File: config.mk
export PLATFORM = asap7
export DESIGN_NAME = serial_subtractor
export DESIGN_NICKNAME = d
export VERILOG_FILES = /design/src/rtl/arith_pkg.sv /design/src/rtl/full_subtractor.sv /design/src/rtl/serial_subtractor.sv
export SDC_FILE = /design/constraint.sdc
export NUM_CORES = 1
export LEC_CHECK = 0
export BUFFER_PORTS_ARGS = -buffer_cell BUFx2_ASAP7_75t_R
export CORE_MARGIN = 1
export CORE_UTILIZATION = 35
export CORNER = TC
export CTS_CLUSTER_SIZE = 24
export DETAILED_ROUTE_END_ITERATION = 12
export GPL_ROUTABILITY_DRIVEN = 0
export SYNTH_ARGS = -nofsm -noshare
export SYNTH_HDL_FRONTEND = slang
export SYNTH_SLANG_ARGS = --single-unit
File: constraint.sdc
# times in ps, capacitances in fF
create_clock -name clk -period 530 [get_ports clk]
set_input_delay 53 -clock clk [delete_from_list [all_inputs] [get_ports clk]]
set_output_delay 53 -clock clk [all_outputs]
set_load 2 [all_outputs]
File: src/rtl/arith_pkg.sv
// Shared constants for the arithmetic lab blocks: FSM state encodings for
// the serial datapaths and the default operand width.
package arith_pkg;

    localparam int DEFAULT_WIDTH = 8;

    localparam logic [1:0] ST_IDLE = 2'd0;
    localparam logic [1:0] ST_RUN  = 2'd1;
    localparam logic [1:0] ST_DONE = 2'd2;

endpackage

File: src/rtl/full_subtractor.sv
// One-bit full subtractor: d = a - b - bin, with bout set when the bit
// position has to borrow from the next higher position.
module full_subtractor (
    input  logic a,
    input  logic b,
    input  logic bin,
    output logic d,
    output logic bout
);

    assign d    = a ^ b ^ bin;
    assign bout = (~a & b) | (~(a ^ b) & bin);

endmodule

File: src/rtl/serial_subtractor.sv
// Bit-serial subtractor computing diff = a - b over WIDTH bits, one bit per
// clock, LSB first, with a registered borrow between bit positions. A
// start/busy/done handshake lets a controller chain operations back to back:
// a new start may be accepted in the DONE cycle without passing through IDLE.
module serial_subtractor
    import arith_pkg::*;
#(
    parameter int WIDTH = DEFAULT_WIDTH
) (
    input  logic             clk,
    input  logic             reset,
    input  logic             start,
    input  logic [WIDTH-1:0] a,
    input  logic [WIDTH-1:0] b,
    output logic [WIDTH-1:0] diff,
    output logic             borrow_out,
    output logic             busy,
    output logic             done
);

    localparam int CW = (WIDTH > 1) ? $clog2(WIDTH) : 1;
    localparam logic [CW-1:0] LAST_BIT = CW'(WIDTH - 1);

    logic [1:0]       state;
    logic [WIDTH-1:0] sh_a;
    logic [WIDTH-1:0] sh_b;
    logic [WIDTH-1:0] diff_q;
    logic             borrow;
    logic             borrow_out_q;
    logic [CW-1:0]    count;

    logic             bit_d;
    logic             bit_borrow;

    // The single bit slice works on the current LSBs of the operand shifters.
    full_subtractor u_bit_slice (
        .a    (sh_a[0]),
        .b    (sh_b[0]),
        .bin  (borrow),
        .d    (bit_d),
        .bout (bit_borrow)
    );

    // Sequencer and datapath: capture operands on an accepted start, then
    // retire one result bit per clock into the top of the diff shifter.
    always_ff @(posedge clk or posedge reset) begin
        if (reset) begin
            state        <= ST_IDLE;
            sh_a         <= '0;
            sh_b         <= '0;
            diff_q       <= '0;
            borrow       <= 1'b0;
            borrow_out_q <= 1'b0;
            count        <= '0;
        end else begin
            case (state)
                ST_IDLE, ST_DONE: begin
                    if (start) begin
                        sh_a         <= a;
                        sh_b         <= b;
                        diff_q       <= '0;
                        borrow       <= 1'b0;
                        borrow_out_q <= 1'b0;
                        count        <= '0;
                        state        <= ST_RUN;
                    end else begin
                        state <= ST_IDLE;
                    end
                end
                ST_RUN: begin
                    diff_q <= {bit_d, diff_q[WIDTH-1:1]};
                    sh_a   <= {1'b0, sh_a[WIDTH-1:1]};
                    sh_b   <= {1'b0, sh_b[WIDTH-1:1]};
                    borrow <= bit_borrow;
                    count  <= count + 1'b1;
                    if (count == LAST_BIT) begin
                        borrow_out_q <= bit_borrow;
                        state        <= ST_DONE;
                    end
                end
                default: begin
                    state <= ST_IDLE;
                end
            endcase
        end
    end

    assign diff       = diff_q;
    assign borrow_out = borrow_out_q;
    assign busy       = (state == ST_RUN);
    assign done       = (state == ST_DONE);

endmodule

File: asap7_excerpts/config.mk
# Some lines of asap7/config.mk
# The design's config.mk overrides what is set with ?=.
export DONT_USE_CELLS          = *x1p*_ASAP7* *xp*_ASAP7*
export DONT_USE_CELLS          += SDF* ICG*
export PLACE_DENSITY ?= 0.60
export MIN_ROUTING_LAYER       ?= M2
export MIN_CLK_ROUTING_LAYER   ?= M4
export MAX_ROUTING_LAYER       ?= M7
File: asap7_excerpts/tech.lef
# Some lines of asap7/lef/asap7_tech_1x_201209.lef
LAYER M2
  TYPE ROUTING ;
  DIRECTION HORIZONTAL ;
  WIDTH 0.018 ;
  PITCH 0.045 0.036 ;
END M2
LAYER M3
  TYPE ROUTING ;
  DIRECTION VERTICAL ;
  PITCH 0.036 ;
  WIDTH 0.018 ;
END M3
LAYER M4
  TYPE ROUTING ;
  DIRECTION HORIZONTAL ;
  PITCH 0.048 ;
  WIDTH 0.024 ;
END M4
LAYER M5
  TYPE ROUTING ;
  DIRECTION VERTICAL ;
  PITCH 0.048 ;
  WIDTH 0.024 ;
END M5
LAYER M6
  TYPE ROUTING ;
  DIRECTION HORIZONTAL ;
  PITCH 0.064 ;
  WIDTH 0.032 ;
END M6
LAYER M7
  TYPE ROUTING ;
  DIRECTION VERTICAL ;
  PITCH 0.064 ;
  WIDTH 0.032 ;
  TYPE ROUTING ;
  DIRECTION VERTICAL ;
END M7
# Some lines of asap7/lef/asap7sc7p5t_28_R_1x_220121a.lef
SITE asap7sc7p5t
  CLASS CORE ;
  SIZE 0.054 BY 0.270 ;
END asap7sc7p5t
File: asap7_excerpts/setRC.tcl
# Some lines of asap7/setRC.tcl
# kohm/um and fF/um, for estimates until the routed wires are extracted.
set_layer_rc -layer M2 -resistance 4.62311E-02 -capacitance 1.84542E-01
set_layer_rc -layer M3 -resistance 3.63251E-02 -capacitance 1.53955E-01
set_layer_rc -layer M4 -resistance 2.03083E-02 -capacitance 1.89434E-01
set_layer_rc -layer M5 -resistance 1.93005E-02 -capacitance 1.71593E-01
set_layer_rc -layer M6 -resistance 1.18619E-02 -capacitance 1.76146E-01
set_layer_rc -layer M7 -resistance 1.25311E-02 -capacitance 1.47030E-01
set_wire_rc -signal -resistance 3.23151E-02 -capacitance 1.73323E-01
set_wire_rc -clock -resistance 5.13971E-02 -capacitance 1.44549E-01
File: asap7_excerpts/cells.lib
/* An excerpt, not the whole library; the values are those that the flow read. It holds, for a
   selection of cell families, the type with the most total area after synthesis of run 1. It also
   covers part of the worst setup path after layout of run 1. Some of that path's arcs have their
   delay table, with only the index points near the path's slews and loads. All files have the units
   and conditions of the first. Everything else is left out. */
/* asap7/lib/NLDM/asap7sc7p5t_AO_RVT_TT_nldm_211120.lib.gz */
library (asap7sc7p5t_AO_RVT_TT_nldm_211120) {
  delay_model : table_lookup;
  capacitive_load_unit (1,ff);
  leakage_power_unit : "1pW";
  time_unit : "1ps";
  voltage_unit : "1V";
  nom_temperature : 25;
  nom_voltage : 0.7;
  operating_conditions (PVT_0P7V_25C) {
    process : 1;
    temperature : 25;
    voltage : 0.7;
  }
  cell (AO221x2_ASAP7_75t_R) {
    area : 0.16038;
    leakage_power () {
      value : 168.177;
    }
    pin (Y) {
      direction : output;
      function : "(A1 * A2) + (B1 * B2) + (C)";
    }
    pin (A1) {
      direction : input;
      capacitance : 0.47135;
      rise_capacitance : 0.464397;
      fall_capacitance : 0.47135;
    }
    pin (A2) {
      direction : input;
      capacitance : 0.437134;
      rise_capacitance : 0.435145;
      fall_capacitance : 0.437134;
    }
    pin (B1) {
      direction : input;
      capacitance : 0.517559;
      rise_capacitance : 0.51737;
      fall_capacitance : 0.517559;
    }
    pin (B2) {
      direction : input;
      capacitance : 0.484716;
      rise_capacitance : 0.484716;
      fall_capacitance : 0.479205;
    }
    pin (C) {
      direction : input;
      capacitance : 0.481283;
      rise_capacitance : 0.474707;
      fall_capacitance : 0.481283;
    }
  }
}
/* asap7/lib/NLDM/asap7sc7p5t_INVBUF_RVT_TT_nldm_220122.lib.gz */
library (asap7sc7p5t_INVBUF_RVT_TT_nldm_211120) {
  lu_table_template (delay_template_7x7_x1) {
    variable_1 : input_net_transition;
    variable_2 : total_output_net_capacitance;
  }
  cell (BUFx2_ASAP7_75t_R) {
    area : 0.0729;
    pin (Y) {
      direction : output;
      function : "A";
      timing () {
        related_pin : "A";
        timing_sense : positive_unate;
        timing_type : combinational;
        cell_fall (delay_template_7x7_x1) {
          index_1 ("20, 40");
          index_2 ("1.44, 2.88");
          values ( \
            "23.8343, 26.8191", \
            "30.2713, 33.4216" \
          );
        }
      }
    }
    pin (A) {
      direction : input;
      capacitance : 0.534279;
      rise_capacitance : 0.534279;
      fall_capacitance : 0.53423;
    }
  }
  cell (INVx1_ASAP7_75t_R) {
    area : 0.04374;
    leakage_power () {
      value : 51.1588;
    }
    pin (Y) {
      direction : output;
      function : "!A";
    }
    pin (A) {
      direction : input;
      capacitance : 0.619928;
      rise_capacitance : 0.619928;
      fall_capacitance : 0.619647;
    }
  }
  cell (INVx2_ASAP7_75t_R) {
    area : 0.05832;
    pin (Y) {
      direction : output;
      function : "!A";
      timing () {
        related_pin : "A";
        timing_sense : negative_unate;
        timing_type : combinational;
        cell_fall (delay_template_7x7_x1) {
          index_1 ("80, 160, 320");
          index_2 ("5.76, 11.52");
          values ( \
            "32.6405, 46.77", \
            "43.4081, 62.7872", \
            "57.5861, 84.5454" \
          );
        }
      }
    }
    pin (A) {
      direction : input;
      capacitance : 1.19281;
      rise_capacitance : 1.19281;
      fall_capacitance : 1.19161;
    }
  }
}
/* asap7/lib/NLDM/asap7sc7p5t_SEQ_RVT_TT_nldm_220123.lib */
library (asap7sc7p5t_SEQ_RVT_TT_nldm_220123) {
  lu_table_template (delay_template_7x7) {
    variable_1 : input_net_transition;
    variable_2 : total_output_net_capacitance;
  }
  cell (DFFASRHQNx1_ASAP7_75t_R) {
    area : 0.37908;
    leakage_power () {
      value : 288.555;
    }
    pin (QN) {
      direction : output;
      function : "IQN";
      timing () {
        related_pin : "CLK";
        timing_sense : non_unate;
        timing_type : rising_edge;
        cell_rise (delay_template_7x7) {
          index_1 ("20, 40, 80");
          index_2 ("11.52, 23.04");
          values ( \
            "108.496, 154.343", \
            "114.05, 160.054", \
            "121.97, 167.944" \
          );
        }
      }
    }
    pin (CLK) {
      direction : input;
      capacitance : 0.462899;
      rise_capacitance : 0.462899;
      fall_capacitance : 0.461096;
    }
    pin (D) {
      direction : input;
      capacitance : 0.561679;
      rise_capacitance : 0.561679;
      fall_capacitance : 0.558755;
    }
    pin (RESETN) {
      direction : input;
      capacitance : 0.73979;
      rise_capacitance : 0.73979;
      fall_capacitance : 0.737324;
    }
    pin (SETN) {
      direction : input;
      capacitance : 1.07945;
      rise_capacitance : 1.07724;
      fall_capacitance : 1.07945;
    }
    ff (IQN,IQNN) {
      clear : "!SETN";
      clocked_on : "CLK";
      next_state : "!D";
      preset : "!RESETN";
    }
  }
}
/* asap7/lib/NLDM/asap7sc7p5t_SIMPLE_RVT_TT_nldm_211120.lib.gz */
library (asap7sc7p5t_SIMPLE_RVT_TT_nldm_211120) {
  lu_table_template (delay_template_7x7_x1) {
    variable_1 : input_net_transition;
    variable_2 : total_output_net_capacitance;
  }
  cell (AND2x4_ASAP7_75t_R) {
    area : 0.1458;
    pin (Y) {
      direction : output;
      function : "(A * B)";
      timing () {
        related_pin : "B";
        timing_sense : positive_unate;
        timing_type : combinational;
        cell_fall (delay_template_7x7_x1) {
          index_1 ("40, 80");
          index_2 ("2.88, 5.76, 11.52, 23.04");
          values ( \
            "29.9107, 33.0329, 38.357, 48.0821", \
            "38.7101, 42.114, 47.6299, 57.5061" \
          );
        }
      }
    }
    pin (A) {
      direction : input;
      capacitance : 1.02282;
      rise_capacitance : 1.02282;
      fall_capacitance : 1.00014;
    }
    pin (B) {
      direction : input;
      capacitance : 0.986417;
      rise_capacitance : 0.98545;
      fall_capacitance : 0.986417;
    }
  }
  cell (AND3x1_ASAP7_75t_R) {
    area : 0.08748;
    leakage_power () {
      value : 100.76;
    }
    pin (Y) {
      direction : output;
      function : "(A * B * C)";
    }
    pin (A) {
      direction : input;
      capacitance : 0.589755;
      rise_capacitance : 0.589102;
      fall_capacitance : 0.589755;
    }
    pin (B) {
      direction : input;
      capacitance : 0.553015;
      rise_capacitance : 0.553015;
      fall_capacitance : 0.541101;
    }
    pin (C) {
      direction : input;
      capacitance : 0.55229;
      rise_capacitance : 0.55229;
      fall_capacitance : 0.539277;
    }
  }
}
Yosys cells after proc, flatten, opt, wreduce, memory -nomap -nowiden
Cells that the tools add are included.
{ "totals": {"reg_bits": 31, "inputBits": 19, "out_inout_bits": 11, "elab_cells": 40} }
{ "classes": {"add_sub_neg": 1, "n_eq_ne": 5, "n_mux": 15, "n_bitwise": 7, "n_reduce_logical": 5} }
{ "ops": {"columns": ["operator", "count"], "rows": [
  ["8-bit one-hot mux with 2 select lines", 3],
  ["8-bit two-way mux", 3],
  ["3-bit one-hot mux with 2 select lines", 1],
  ["1-bit one-hot mux with 2 select lines", 2],
  ["2-bit one-hot mux with 2 select lines", 1],
  ["3-bit by 1-bit adder with 3-bit output, second input constant", 1],
  ["3-bit == test, second input constant", 1],
  ["1-bit two-way mux", 3],
  ["3-bit two-way mux", 1],
  ["3-bit AND reduction", 1],
  ["1-bit bitwise AND", 2],
  ["2-bit by 1-bit == test with 1-bit output, second input constant", 1],
  ["2-bit == test, second input constant", 1],
  ["2-bit logical NOT", 1],
  ["2-bit two-way mux", 1],
  ["2-bit by 1-bit != test with 1-bit output, second input constant", 1],
  ["2-bit != test, second input constant", 1],
  ["1-bit inverter", 2],
  ["2-bit AND reduction", 1],
  ["2-bit nonzero test", 1],
  ["2-bit OR reduction", 1],
  ["1-bit bitwise XOR", 2],
  ["1-bit OR", 1]
]} }

Depth between registers and ports, before layout
Gate-level depths: netlist of run 1.
{ "depth": {"depth_word": 6, "depth_mapped": 5, "depth_no_buf": 4} }

Cells and area by module
Synthesis of run 1 repeated with hierarchy kept, for this count alone.
{ "hier_totals": {"hier_cells": 133, "area_unflattened_um2": 21.316} }
{ "by_module_without_submodules": {"columns": ["mod", "instances", "cells_each", "area_per_inst_um2", "seq_area_each_um2"], "rows": [
  ["serial_subtractor", 1, 130, 20.966, 11.751],
  ["full_subtractor", 1, 3, 0.350, 0.000]
]} }

Worst setup path after synthesis of run 1
OpenSTA, ideal clock, no wires.
{ "synth_path": {"path_type": "register to register", "from": "register state[1]", "to": "register diff_q[7] (netlist: diff[7])", "arrival_ps": 177.9, "required_ps": 509.0, "path_slack_ps": 331.1, "stages_incl_launch_ff": 5, "path_buffers": 1, "period_less_slack_ps": 198.9, "path_cell_list": "DFFASRHQNx1 INVx2 OA21x2 BUFx6f AO32x2"} }
{ "synth_between": {"elab_chain_len": 4} }
{ "synth_rtl": {"columns": ["element", "line_no", "source"], "rows": [
  ["start, declared", "serial_subtractor.sv:24", "logic [1:0] state;"],
  ["start signal, assigned", "serial_subtractor.sv:48", "state <= ST_IDLE;"],
  ["start signal, assigned", "serial_subtractor.sv:65", "state <= ST_RUN;"],
  ["start signal, assigned", "serial_subtractor.sv:67", "state <= ST_IDLE;"],
  ["2-bit == test or 2-bit logical NOT (tied branches)", "serial_subtractor.sv:56", "case (state)"],
  ["2-bit OR reduction", "serial_subtractor.sv:56", null],
  ["2-bit != test (no source line) or 2-bit nonzero test (tied branches)", null, null],
  ["2-bit AND reduction (no source line)", null, null],
  ["end signal, assigned", "serial_subtractor.sv:71", "diff_q <= {bit_d, diff_q[WIDTH-1:1]};"],
  ["end, declared", "serial_subtractor.sv:27", "logic [WIDTH-1:0] diff_q;"]
]} }
Parallel ways exist; a longest one is shown, timed or not.
A chain may end at the register's enable or synchronous reset.

Worst setup path after layout of run 1
{ "layout_path": {"from": "register state[0]", "to": "output port busy"} }
{ "layout_between": {"elab_chain_len": 1} }
{ "layout_rtl": {"columns": ["element", "line_no", "source"], "rows": [
  ["2-bit by 1-bit == test with 1-bit output", "serial_subtractor.sv:90", "assign busy = (state == ST_RUN);"],
  ["end, declared", "serial_subtractor.sv:17", "output logic busy,"]
]} }
No other way between the ends.

Cells and area after synthesis of run 1, for the excerpt's cell types
{ "synth_cell_usage": {"columns": ["lib_cell", "count", "total_area_um2"], "rows": [
  ["DFFASRHQNx1", 31, 11.751],
  ["AO221x2", 14, 2.245],
  ["AND3x1", 16, 1.400],
  ["INVx1", 30, 1.312],
  ["BUFx2", 5, 0.364],
  ["INVx2", 3, 0.175],
  ["AND2x4", 1, 0.146],
  ["other types (17)", 33, 4.097],
  ["all cells", 133, 21.491]
]} }

Cell delays on the worst setup path of the routed design of run 1
Extracted parasitics: loads include the wires, and delays are computed at the effective capacitance, not at the whole load.
{ "layout_path_start": {"path_type": "register to output", "launch_clock_arrival_ps": 48.8} }
{ "layout_path_arcs": {"columns": ["lib_cell", "pins", "edges", "wire_delay_in_ps", "in_slew_ps", "load_cap_fF", "arc_delay_ps"], "rows": [
  ["DFFASRHQNx1", "CLK to QN", "rise to rise", 0.0, 26.7, 19.77, 141.8],
  ["INVx2", "A to Y", "rise to fall", 1.8, 190.8, 7.69, 52.7],
  ["AND2x4", "B to Y", "fall to fall", 0.7, 67.4, 10.87, 43.1],
  ["BUFx2", "A to Y", "fall to fall", 1.5, 27.5, 2.26, 27.8]
]} }
{ "layout_path_end": {"arrival_ps": 318.5, "required_ps": 477.0, "path_slack_ps": 158.5} }

==> results of run 1 <==
-- through the flow --
| step | cells | total power [mW] | instance area, um2 | hold slack, ps | setup slack [ps] |
|---|---|---|---|---|---|
| global placement | 238 | 0.258 | 25.5 | 68.9 | 223 |
| CTS | 244 | 0.292 | 25.9 | 27.1 | 157 |
| floorplan | 163 | 0.249 | 22.8 | 68.4 | 331 |
| global route | 244 | 0.302 | 25.9 | 25.9 | 144 |
| finish | 244 | 0.291 | 25.9 | 29.2 | 158 |
| detailed placement | 238 | 0.261 | 25.5 | 68.6 | 218 |
-- cell type report --
| class | count | area [um2] |
|---|---|---|
| clock buffers | 6 | 0.437 |
| fillers | 309 | 32.9 |
| inverters | 33 | 1.49 |
| multi-input cells | 58 | 7.14 |
| flip-flops and latches | 31 | 11.8 |
| well taps | 56 | 1.63 |
| tie cells | 31 | 1.36 |
| repair buffers | 29 | 2.11 |
-- logic make-up after synthesis --
family	share of synthesized area
and+or+nand+nor	0.104
other	0.00204
AOI/OAI and AO/OA	0.219
adders and majority gates	0.00950
DFF	0.547
buffers and inverters	0.119
-- per-layer routing --
layer,part of all wire,vias to the layer above,routed length (um),track usage
M7,0,-,0,0
M4,0.079,30,31,0.0216
M3,0.51,99,199,0.108
M5,0.066,0,26,0.0269
M1,-,537,-,-
M2,0.35,832,136,0.0983
M6,0,0,0,0
-- sequential cells by signal (all words and copies together), names as in the netlist --
signal	cells
state	2
count	3
sh_b	8
borrow	1
sh_a	8
borrow_out	1
diff	8
-- power by group through the flow --
stage,Clock [mW],Combinational (mW),Sequential [mW]
global placement,0,0.129,0.129
CTS,0.0333,0.131,0.128
detailed placement,0,0.131,0.130
global route,0.0351,0.138,0.130
floorplan,0,0.130,0.119
finish,0.0326,0.131,0.128
-- cell usage in the layout (no fill, tap or decap), types with 2 or more instances in the layout --
master	count
BUFx2	35
DFFASRHQNx1	31
TIEHIx1	31
INVx1	30
AND3x1	16
AO221x2	14
AO32x1	6
AO32x2	5
INVx2	3
AO21x1	3
OR3x1	2
AND2x2	2
-- synth_stat cells, drive strengths merged --
cell / n
AO32: 11
NOR2: 1
AO31: 1
AO21: 3
TIEHI: 1
OAI21: 1
DFFASRHQN: 31
OA21: 1
OR3: 2
AOI211: 1
NAND2: 1
BUF: 10
FA: 1
INV: 33
AND3: 16
AO221: 14
OR4: 1
OA31: 1
AND2: 3
-- path summary, 6_finish.rpt --
check / slack [ps] / from / endpoint / cells past startpoint
worst max-delay path: 158 / state[0]$_DFFE_PP0P_ / busy / 3
worst min-delay path: 29 / a[7] / sh_a[7]$_DFFE_PP0P_ / 2
worst max register to register: 226 / state[0]$_DFFE_PP0P_ / sh_a[0]$_DFFE_PP0P_ / 3
worst min register to register: 67 / diff[0]$_DFFE_PP0P_ / diff[0]$_DFFE_PP0P_ / 2
max in group asynchronous: 421 / reset / count[2]$_DFFE_PP0P_ / 2
min in group asynchronous: 67 / reset / sh_b[2]$_DFFE_PP0P_ / 2
==> flow_summary.yaml, run 1 <==
cts:
  path_clk_slew_ps: 27
  cts_hold_buf: 0
  clkLatencyLatePin_ps: 49
  clk_root_buffer_cell: "BUFx2"
  cts.sinks: 31
  cts_tree: "done"
  cts_setup_buffers: 0
  numCtsBuffers: 5
  cts_max_level: 2
  clock_path_buffers: 2
  cts_resized: 0
power_and_ir_drop:
  pwr-share-seq: 0.439
  vdd_drop_max_uv: 2540
  switching_share: 0.369
  pwr-share-clk: 0.112
  p_switching_mw: 0.107
  leakage_nw: 14.3
  power-per-cell-area_nw_per_um2: 11200
  p_comb_frac: 0.449
  p_int_mw: 0.184
synthesis:
  synth.distinct_cells: 24
  synth_seq_cells: 31
  seq_area_frac_synth: 0.547
  yosys.area.top_type: "DFFASRHQNx1"
  netlist_instances: 133
  synth_area_leaders: "DFFASRHQNx1, AO221x2, AND3x1"
  yosys_warnings: 1
  syn_area_um2: 21.5
  yosys.area.top_type_share: 0.547
  syn_avg_cell_area_um2: 0.162
setup_path:
  cp-start-kind: "flop"
  critPathArrivalTime_ps: 319
  crit_chain: "INVx2, AND2x4, BUFx2"
  critPathMaxFanout: 25
  slowest_stage: "DFFASRHQNx1"
  crit_type: "reg2out"
  worstPathRequired_ps: 477
  crit_buf_inv: 2
  cpPeakStageDelay_ps: 142
  crit_family: "flip-flops"
  critPathCaptureType: "output pin"
final_layout:
  antenna_cells: 0
  layout.nets: 209
  final_layout_size_suffix_gt1_frac: 0.340
  final_core_util: 0.441
  area_growth_pct: 20.6
timing:
  fin_crit_sh: 0.701
  slew_viol_final: 0
  fmax_mhz: 2690
  relSlewSlack: 0.179
  final.setup.tns_ps: 0
  fin_crit_ps: 372
  clock-skew-final_ps: 3.46
  hold_violations: 0
  worstMarginPinSlew_ps: 263
  rsz0062_at_grt: "false"
  setup_violations: 0
detailed_routing:
  wl_um: 393
  vias: 1498
  vias_per_cell: 6.14
  drc: 0
  ant_nets: 0
  routedWlPerCell_um: 1.61
  first_pass_iters: 4
  drtIter0Drc: 30
global_route:
  grt_use_total: 0.0521
  grt_pass1_vias: 1453
  grt_max_degree: 32
  grt_pass1_wl_um: 637
  grt.overflow.total: 0
floorplanning:
  die_h_um: 9.84
  fp.dieArea_um2: 96.7
  start_util: 0.366
  die_w_um: 9.84
  ios: 30
  rows: 28
  coreArea_um2: 58.8
flow_run:
  maxCapViolCount: 0
run_status:
  status: "finished, final reports clean"
place:
  port-buffer-count: 29
  hpwl_um: 278
hold_path:
  hold_path_class: "in2reg"
Note: power is estimated with default switching activity, not from simulation.
==> inputs of run 2 (changes only) <==
==> constraint.sdc (replaced) <==
# times in ps, capacitances in fF
create_clock -name clk -period 315 [get_ports clk]
set_input_delay 31.5 -clock clk [delete_from_list [all_inputs] [get_ports clk]]
set_output_delay 31.5 -clock clk [all_outputs]
set_load 2 [all_outputs]
==> run 2 against run 1 <==
Against the previous run: via count is 0.80% lower; sequential share of layout area is 1.2 points lower; clock power is 140% higher; largest cell class unchanged.
==> flow_summary.yaml, run 2 (same netlist as run 1, synthesis figures left out) <==
global_route:
  grt.overflow.total: 0
  grt_use_total: 0.0520
  grt_pass1_vias: 1427
  grt_pass1_wl_um: 641
  grt_max_degree: 32
setup_path:
  rrSetupSlack_ps: 81
  critPathCaptureType: "output pin"
  worstPathRequired_ps: 284
  critPathMaxFanout: 17
  critPathLaunch: "state[0]$_DFFE_PP0P_"
  reg2reg_depth: 3
  crit_end: "busy"
  regToRegStartpoint: "state[0]$_DFFE_PP0P_"
  cp-start-kind: "flop"
  crit_type: "reg2out"
  critPathArrivalTime_ps: 258
  r2r_end: "sh_a[1]$_DFFE_PP0P_"
cts:
  cts.sinks: 31
  clkLatencyLatePin_ps: 50
  cts_setup_buffers: 0
  clk_root_buffer_cell: "BUFx2"
  cts_resized: 0
  clock_path_buffers: 2
  cts_hold_buf: 0
  cts_max_level: 2
  cts_tree: "done"
  numCtsBuffers: 5
  path_clk_slew_ps: 28
detailed_routing:
  vias_per_cell: 5.94
  drc: 0
  routedWlPerCell_um: 1.57
  vias: 1486
  drtIter0Drc: 33
  ant_nets: 0
  first_pass_iters: 4
  wl_um: 392
timing:
  slew_viol_final: 0
  worstMarginPinSlew_ps: 95.3
  rsz0062_at_grt: "false"
  clock-skew-final_ps: 4.47
  fin_crit_ps: 289
  relSlewSlack: 0.702
  final.setup.tns_ps: 0
  hold_violations: 0
  setup_violations: 0
  fmax_mhz: 3460
  fin_crit_sh: 0.919
final_layout:
  mostFrequentLayoutCells: "BUFx2, DFFASRHQNx1, TIEHIx1"
  final_common_cell: "BUFx2"
  antenna_cells: 0
  finalInstanceArea_um2: 26.6
  final_layout_size_suffix_gt1_frac: 0.361
  layout.nets: 213
  area_growth_pct: 23.9
hold_path:
  hold_path_class: "in2reg"
floorplanning:
  coreArea_um2: 58.8
  rows: 28
  die_h_um: 9.84
  fp.dieArea_um2: 96.7
  die_w_um: 9.84
  start_util: 0.366
  ios: 30
run_status:
  status: "finished, final reports clean"
place:
  port-buffer-count: 29
  dpl-instance-area_um2: 25.8
  hpwl_um: 286
power_and_ir_drop:
  leakage_nw: 15.2
  vdd_drop_max_uv: 3380
  power-per-cell-area_nw_per_um2: 19500
flow_run:
  maxCapViolCount: 0
==> run 2: per-stage QoR <==
stage | cells | power (mW) | setup slack [ps] | util | hold WS [ps]
2_1_floorplan | 163 | 0.419 | 116 | - | 48.0
3_3_place_gp | 242 | 0.439 | 88.4 | 0.439 | 64.9
3_5_place_dp | 242 | 0.444 | 84.7 | 0.439 | 65.2
4_1_cts | 250 | 0.520 | 28.1 | 0.453 | 5.99
5_1_grt | 250 | 0.537 | 16.9 | 0.453 | 3.74
6_report | 250 | 0.518 | 25.7 | 0.453 | 7.18
==> run 2: worst max-delay path, cell delays in order, from the launching register on <==
cell and delay (ps):
DFFASRHQNx1 77, BUFx3 36, INVx2 26, AND2x4 37, BUFx2 27
==> run 2: worst min path at each step <==
stage | cells after the start | endpoint | slack (ps) | from
after floorplan | 1 | sh_a[7]$_DFFE_PP0P_ | 48 | a[7]
after global placement | 2 | sh_a[7]$_DFFE_PP0P_ | 65 | a[7]
after detailed placement | 2 | sh_a[7]$_DFFE_PP0P_ | 65 | a[7]
after CTS | 2 | sh_a[7]$_DFFE_PP0P_ | 6 | a[7]
after global routing | 2 | sh_a[7]$_DFFE_PP0P_ | 4 | a[7]
final | 2 | sh_b[7]$_DFFE_PP0P_ | 7 | b[7]
==> run 2: power by group <==
group	internal [mW]	switching (mW)	leakage, nW
Combinational	0.115	0.123	9.27
Sequential	0.178	0.0226	5.10
Clock	0.0403	0.0380	0.887
==> run 2: layout make-up <==
type | instances | area, um2
sequential | 31 | 11.8
fill | 311 | 32.2
tie | 31 | 1.36
clock buffer | 8 | 0.787
timing repair buffer | 33 | 2.46
multi-input combinational | 58 | 7.14
tap | 56 | 1.63
inverter | 33 | 1.49
==> run 2: routing by layer <==
layer | routed length (um) | vias to the layer above | global-route usage
M1 | - | 547 | -
M2 | 150 | 822 | 0.111
M3 | 185 | 88 | 0.0980
M4 | 27 | 29 | 0.0200
M5 | 28 | 0 | 0.0282
M6 | 0 | 0 | 0
M7 | 0 | - | 0
==> inputs of run 3 (changes only) <==
--- a/config.mk
+++ b/config.mk
@@ -14,4 +14,6 @@
 export GPL_ROUTABILITY_DRIVEN = 0
 export SYNTH_ARGS = -nofsm -noshare
 export SYNTH_HDL_FRONTEND = slang
+export SYNTH_HIERARCHICAL = 1
+export SYNTH_MINIMUM_KEEP_SIZE = 0
 export SYNTH_SLANG_ARGS = --single-unit
==> constraint.sdc (replaced) <==
# times in ps, capacitances in fF
create_clock -name clk -period 315 [get_ports clk]
set_input_delay 94.5 -clock clk [delete_from_list [all_inputs] [get_ports clk]]
set_output_delay 94.5 -clock clk [all_outputs]
set_load 2 [all_outputs]
==> run 3 against run 2 <==
Against the previous run: via count about the same; sequential share of layout area down 0.67 points; register-to-register slack got worse by 21 ps; setup slack worse by 5.2 ps; count of clock-buffer cells in the layout unchanged; synthesized cell count unchanged; area after synthesis down 0.81%; flip-flop and latch count is the same; global-route usage fell by 0.12 points; critical endpoint is now done; highest routed layer unchanged.
==> flow_summary.yaml, run 3 <==
run_status:
  status: "finished, final reports clean"
timing:
  clock-skew-final_ps: 4.38
  relSlewSlack: 0.711
  slew_viol_final: 0
  hold_violations: 0
  rsz0062_at_grt: "false"
  fin_ws_ps: 20.5
  setup_violations: 0
  fin_crit_ps: 294
  final.setup.tns_ps: 0
  worstMarginPinSlew_ps: 92.3
  fmax_mhz: 3400
  fin_crit_sh: 0.935
setup_path:
  rrSetupSlack_ps: 60
  critPathArrivalTime_ps: 200
  cpPeakStageDelay_ps: 80
  crit_type: "reg2out"
  crit_chain: "INVx1, AND2x2, BUFx2"
  worstPathRequired_ps: 221
  slowest_stage: "DFFASRHQNx1"
  cp-start-kind: "flop"
  crit_family: "flip-flops"
  critPathCaptureType: "output pin"
  crit_buf_inv: 2
  critPathMaxFanout: 6
synthesis:
  synthTopCellsByCount: "INVx1, DFFASRHQNx1, AND3x1"
  yosys_warnings: 33
  syn_area_um2: 21.3
  synth.distinct_cells: 23
  synth_seq_cells: 31
  syn_avg_cell_area_um2: 0.160
  yosysMostFrequentCell: "INVx1"
  seq_area_frac_synth: 0.551
  synth_flop_cell: "DFFASRHQNx1"
  yosys.area.top_type: "DFFASRHQNx1"
  synth_area_leaders: "DFFASRHQNx1, AO221x2, AND3x1"
  netlist_instances: 133
  ys_async_sr_fraction: 1.00
  yosys.area.top_type_share: 0.551
floorplanning:
  ios: 30
  coreArea_um2: 58.8
  rows: 28
  die_w_um: 9.80
  start_util: 0.363
  fp.dieArea_um2: 96.1
  die_h_um: 9.80
place:
  pre_cts_ws_ps: 51.7
  port-buffer-count: 29
  hpwl_um: 277
cts:
  cts_max_level: 2
  path_clk_slew_ps: 29
  clock_path_buffers: 2
  clk_root_buffer_cell: "BUFx2"
  cts.sinks: 31
  cts_hold_buf: 0
  cts_tree: "done"
  cts_resized: 0
  numCtsBuffers: 5
  clkLatencyLatePin_ps: 50
detailed_routing:
  routedWlPerCell_um: 1.51
  ant_nets: 0
  drtIter0Drc: 35
  drc: 0
  first_pass_iters: 3
  vias_per_cell: 5.78
  wl_um: 389
  vias: 1485
power_and_ir_drop:
  power-per-cell-area_nw_per_um2: 19700
  pwr-share-clk: 0.137
  pwr-share-seq: 0.379
  p_comb_frac: 0.483
  switching_share: 0.357
  vdd_drop_max_uv: 4070
  p_switching_mw: 0.191
  leakage_nw: 15.7
  p_int_mw: 0.343
final_layout:
  layout.nets: 220
  mostFrequentLayoutCells: "BUFx2, INVx1, DFFASRHQNx1, TIEHIx1, AND3x1"
  final_common_cell: "BUFx2"
  final_layout_size_suffix_gt1_frac: 0.368
  antenna_cells: 0
  nFillCells: 340
  area_growth_pct: 26.8
global_route:
  grt_max_degree: 32
  grt_pass1_wl_um: 609
  grt_use_total: 0.0509
  grt.overflow.total: 0
  grt_pass1_vias: 1310
flow_run:
  maxCapViolCount: 0
hold_path:
  hold_path_class: "in2reg"
[run 3: area by class of cell]
class                           instances  area, um2  area share
Multi-Input combinational cell         56       6.94       0.257
Sequential cell                        31       11.8       0.435
Clock buffer                            8      0.714      0.0264
Tie cell                               31       1.36      0.0502
Tap cell                               56       1.63      0.0604
Timing Repair Buffer                   39       2.99       0.111
Inverter                               36       1.65      0.0609
[run 3: logic make-up (layout without fill, tap and decap cells)]
kind of cell,count (synthesis),after routing,synth area share
buf+inv,45,83,0.121
compound gates,32,32,0.219
flops,31,31,0.551
simple gates,23,23,0.0971
fa+ha+maj,1,1,0.00958
other cells,1,31,0.00205
[run 3: routing by layer]
layer,vias to the layer above,wire [um],GRT usage
M3,74,177,0.0885
M2,828,154,0.112
M5,0,27,0.0332
M7,-,0,0
M6,0,0,0
M4,25,29,0.0189
M1,558,-,-
[run 3: path summary, 6_finish.rpt]
| check | from | to | depth (start not counted) |
|---|---|---|---|
| min | b[7] | sh_b[7]$_DFFE_PP0P_ | 2 |
| min in group asynchronous | reset | diff[0]$_DFFE_PP0P_ | 3 |
| min reg2reg | sh_a[7]$_DFFE_PP0P_ | sh_a[7]$_DFFE_PP0P_ | 2 |
| max | state[1]$_DFFE_PP0P_ | done | 3 |
| max in group asynchronous | reset | sh_a[7]$_DFFE_PP0P_ | 3 |
| max reg2reg | state[0]$_DFFE_PP0P_ | diff[0]$_DFFE_PP0P_ | 4 |
[run 3: worst register-to-register path, stage delays in order, from the launching register on]
cell	delay [ps]
DFFASRHQNx1	78
BUFx3	33
NAND2x2	15
OA21x2	56
AO32x2	55
[run 3: through the flow]
step           cells  hold WS, ps  utilization  power, mW  cell area, um2
2_1_floorplan    163         66.5            -      0.423            22.6
3_3_place_gp     245         67.6        0.442      0.456            26.0
3_5_place_dp     245         68.4        0.442      0.457            26.0
4_1_cts          255         65.4        0.457      0.534            26.9
5_1_grt          257         62.4        0.460      0.554            27.0
6_report         257         66.2        0.460      0.533            27.0
[run 3: repair_timing]
item | CTS | global route
setup buffers | 2 | 2
endpoints found under the setup margin | 2 | 1
pin swaps | 0 | 0
[run 3: power by group through the flow]
stage	Clock, mW	Combinational (mW)	Sequential [mW]
2_1_floorplan	0	0.219	0.204
3_3_place_gp	0	0.245	0.210
3_5_place_dp	0	0.245	0.211
4_1_cts	0.0743	0.256	0.203
5_1_grt	0.0785	0.271	0.205
6_report	0.0733	0.258	0.202
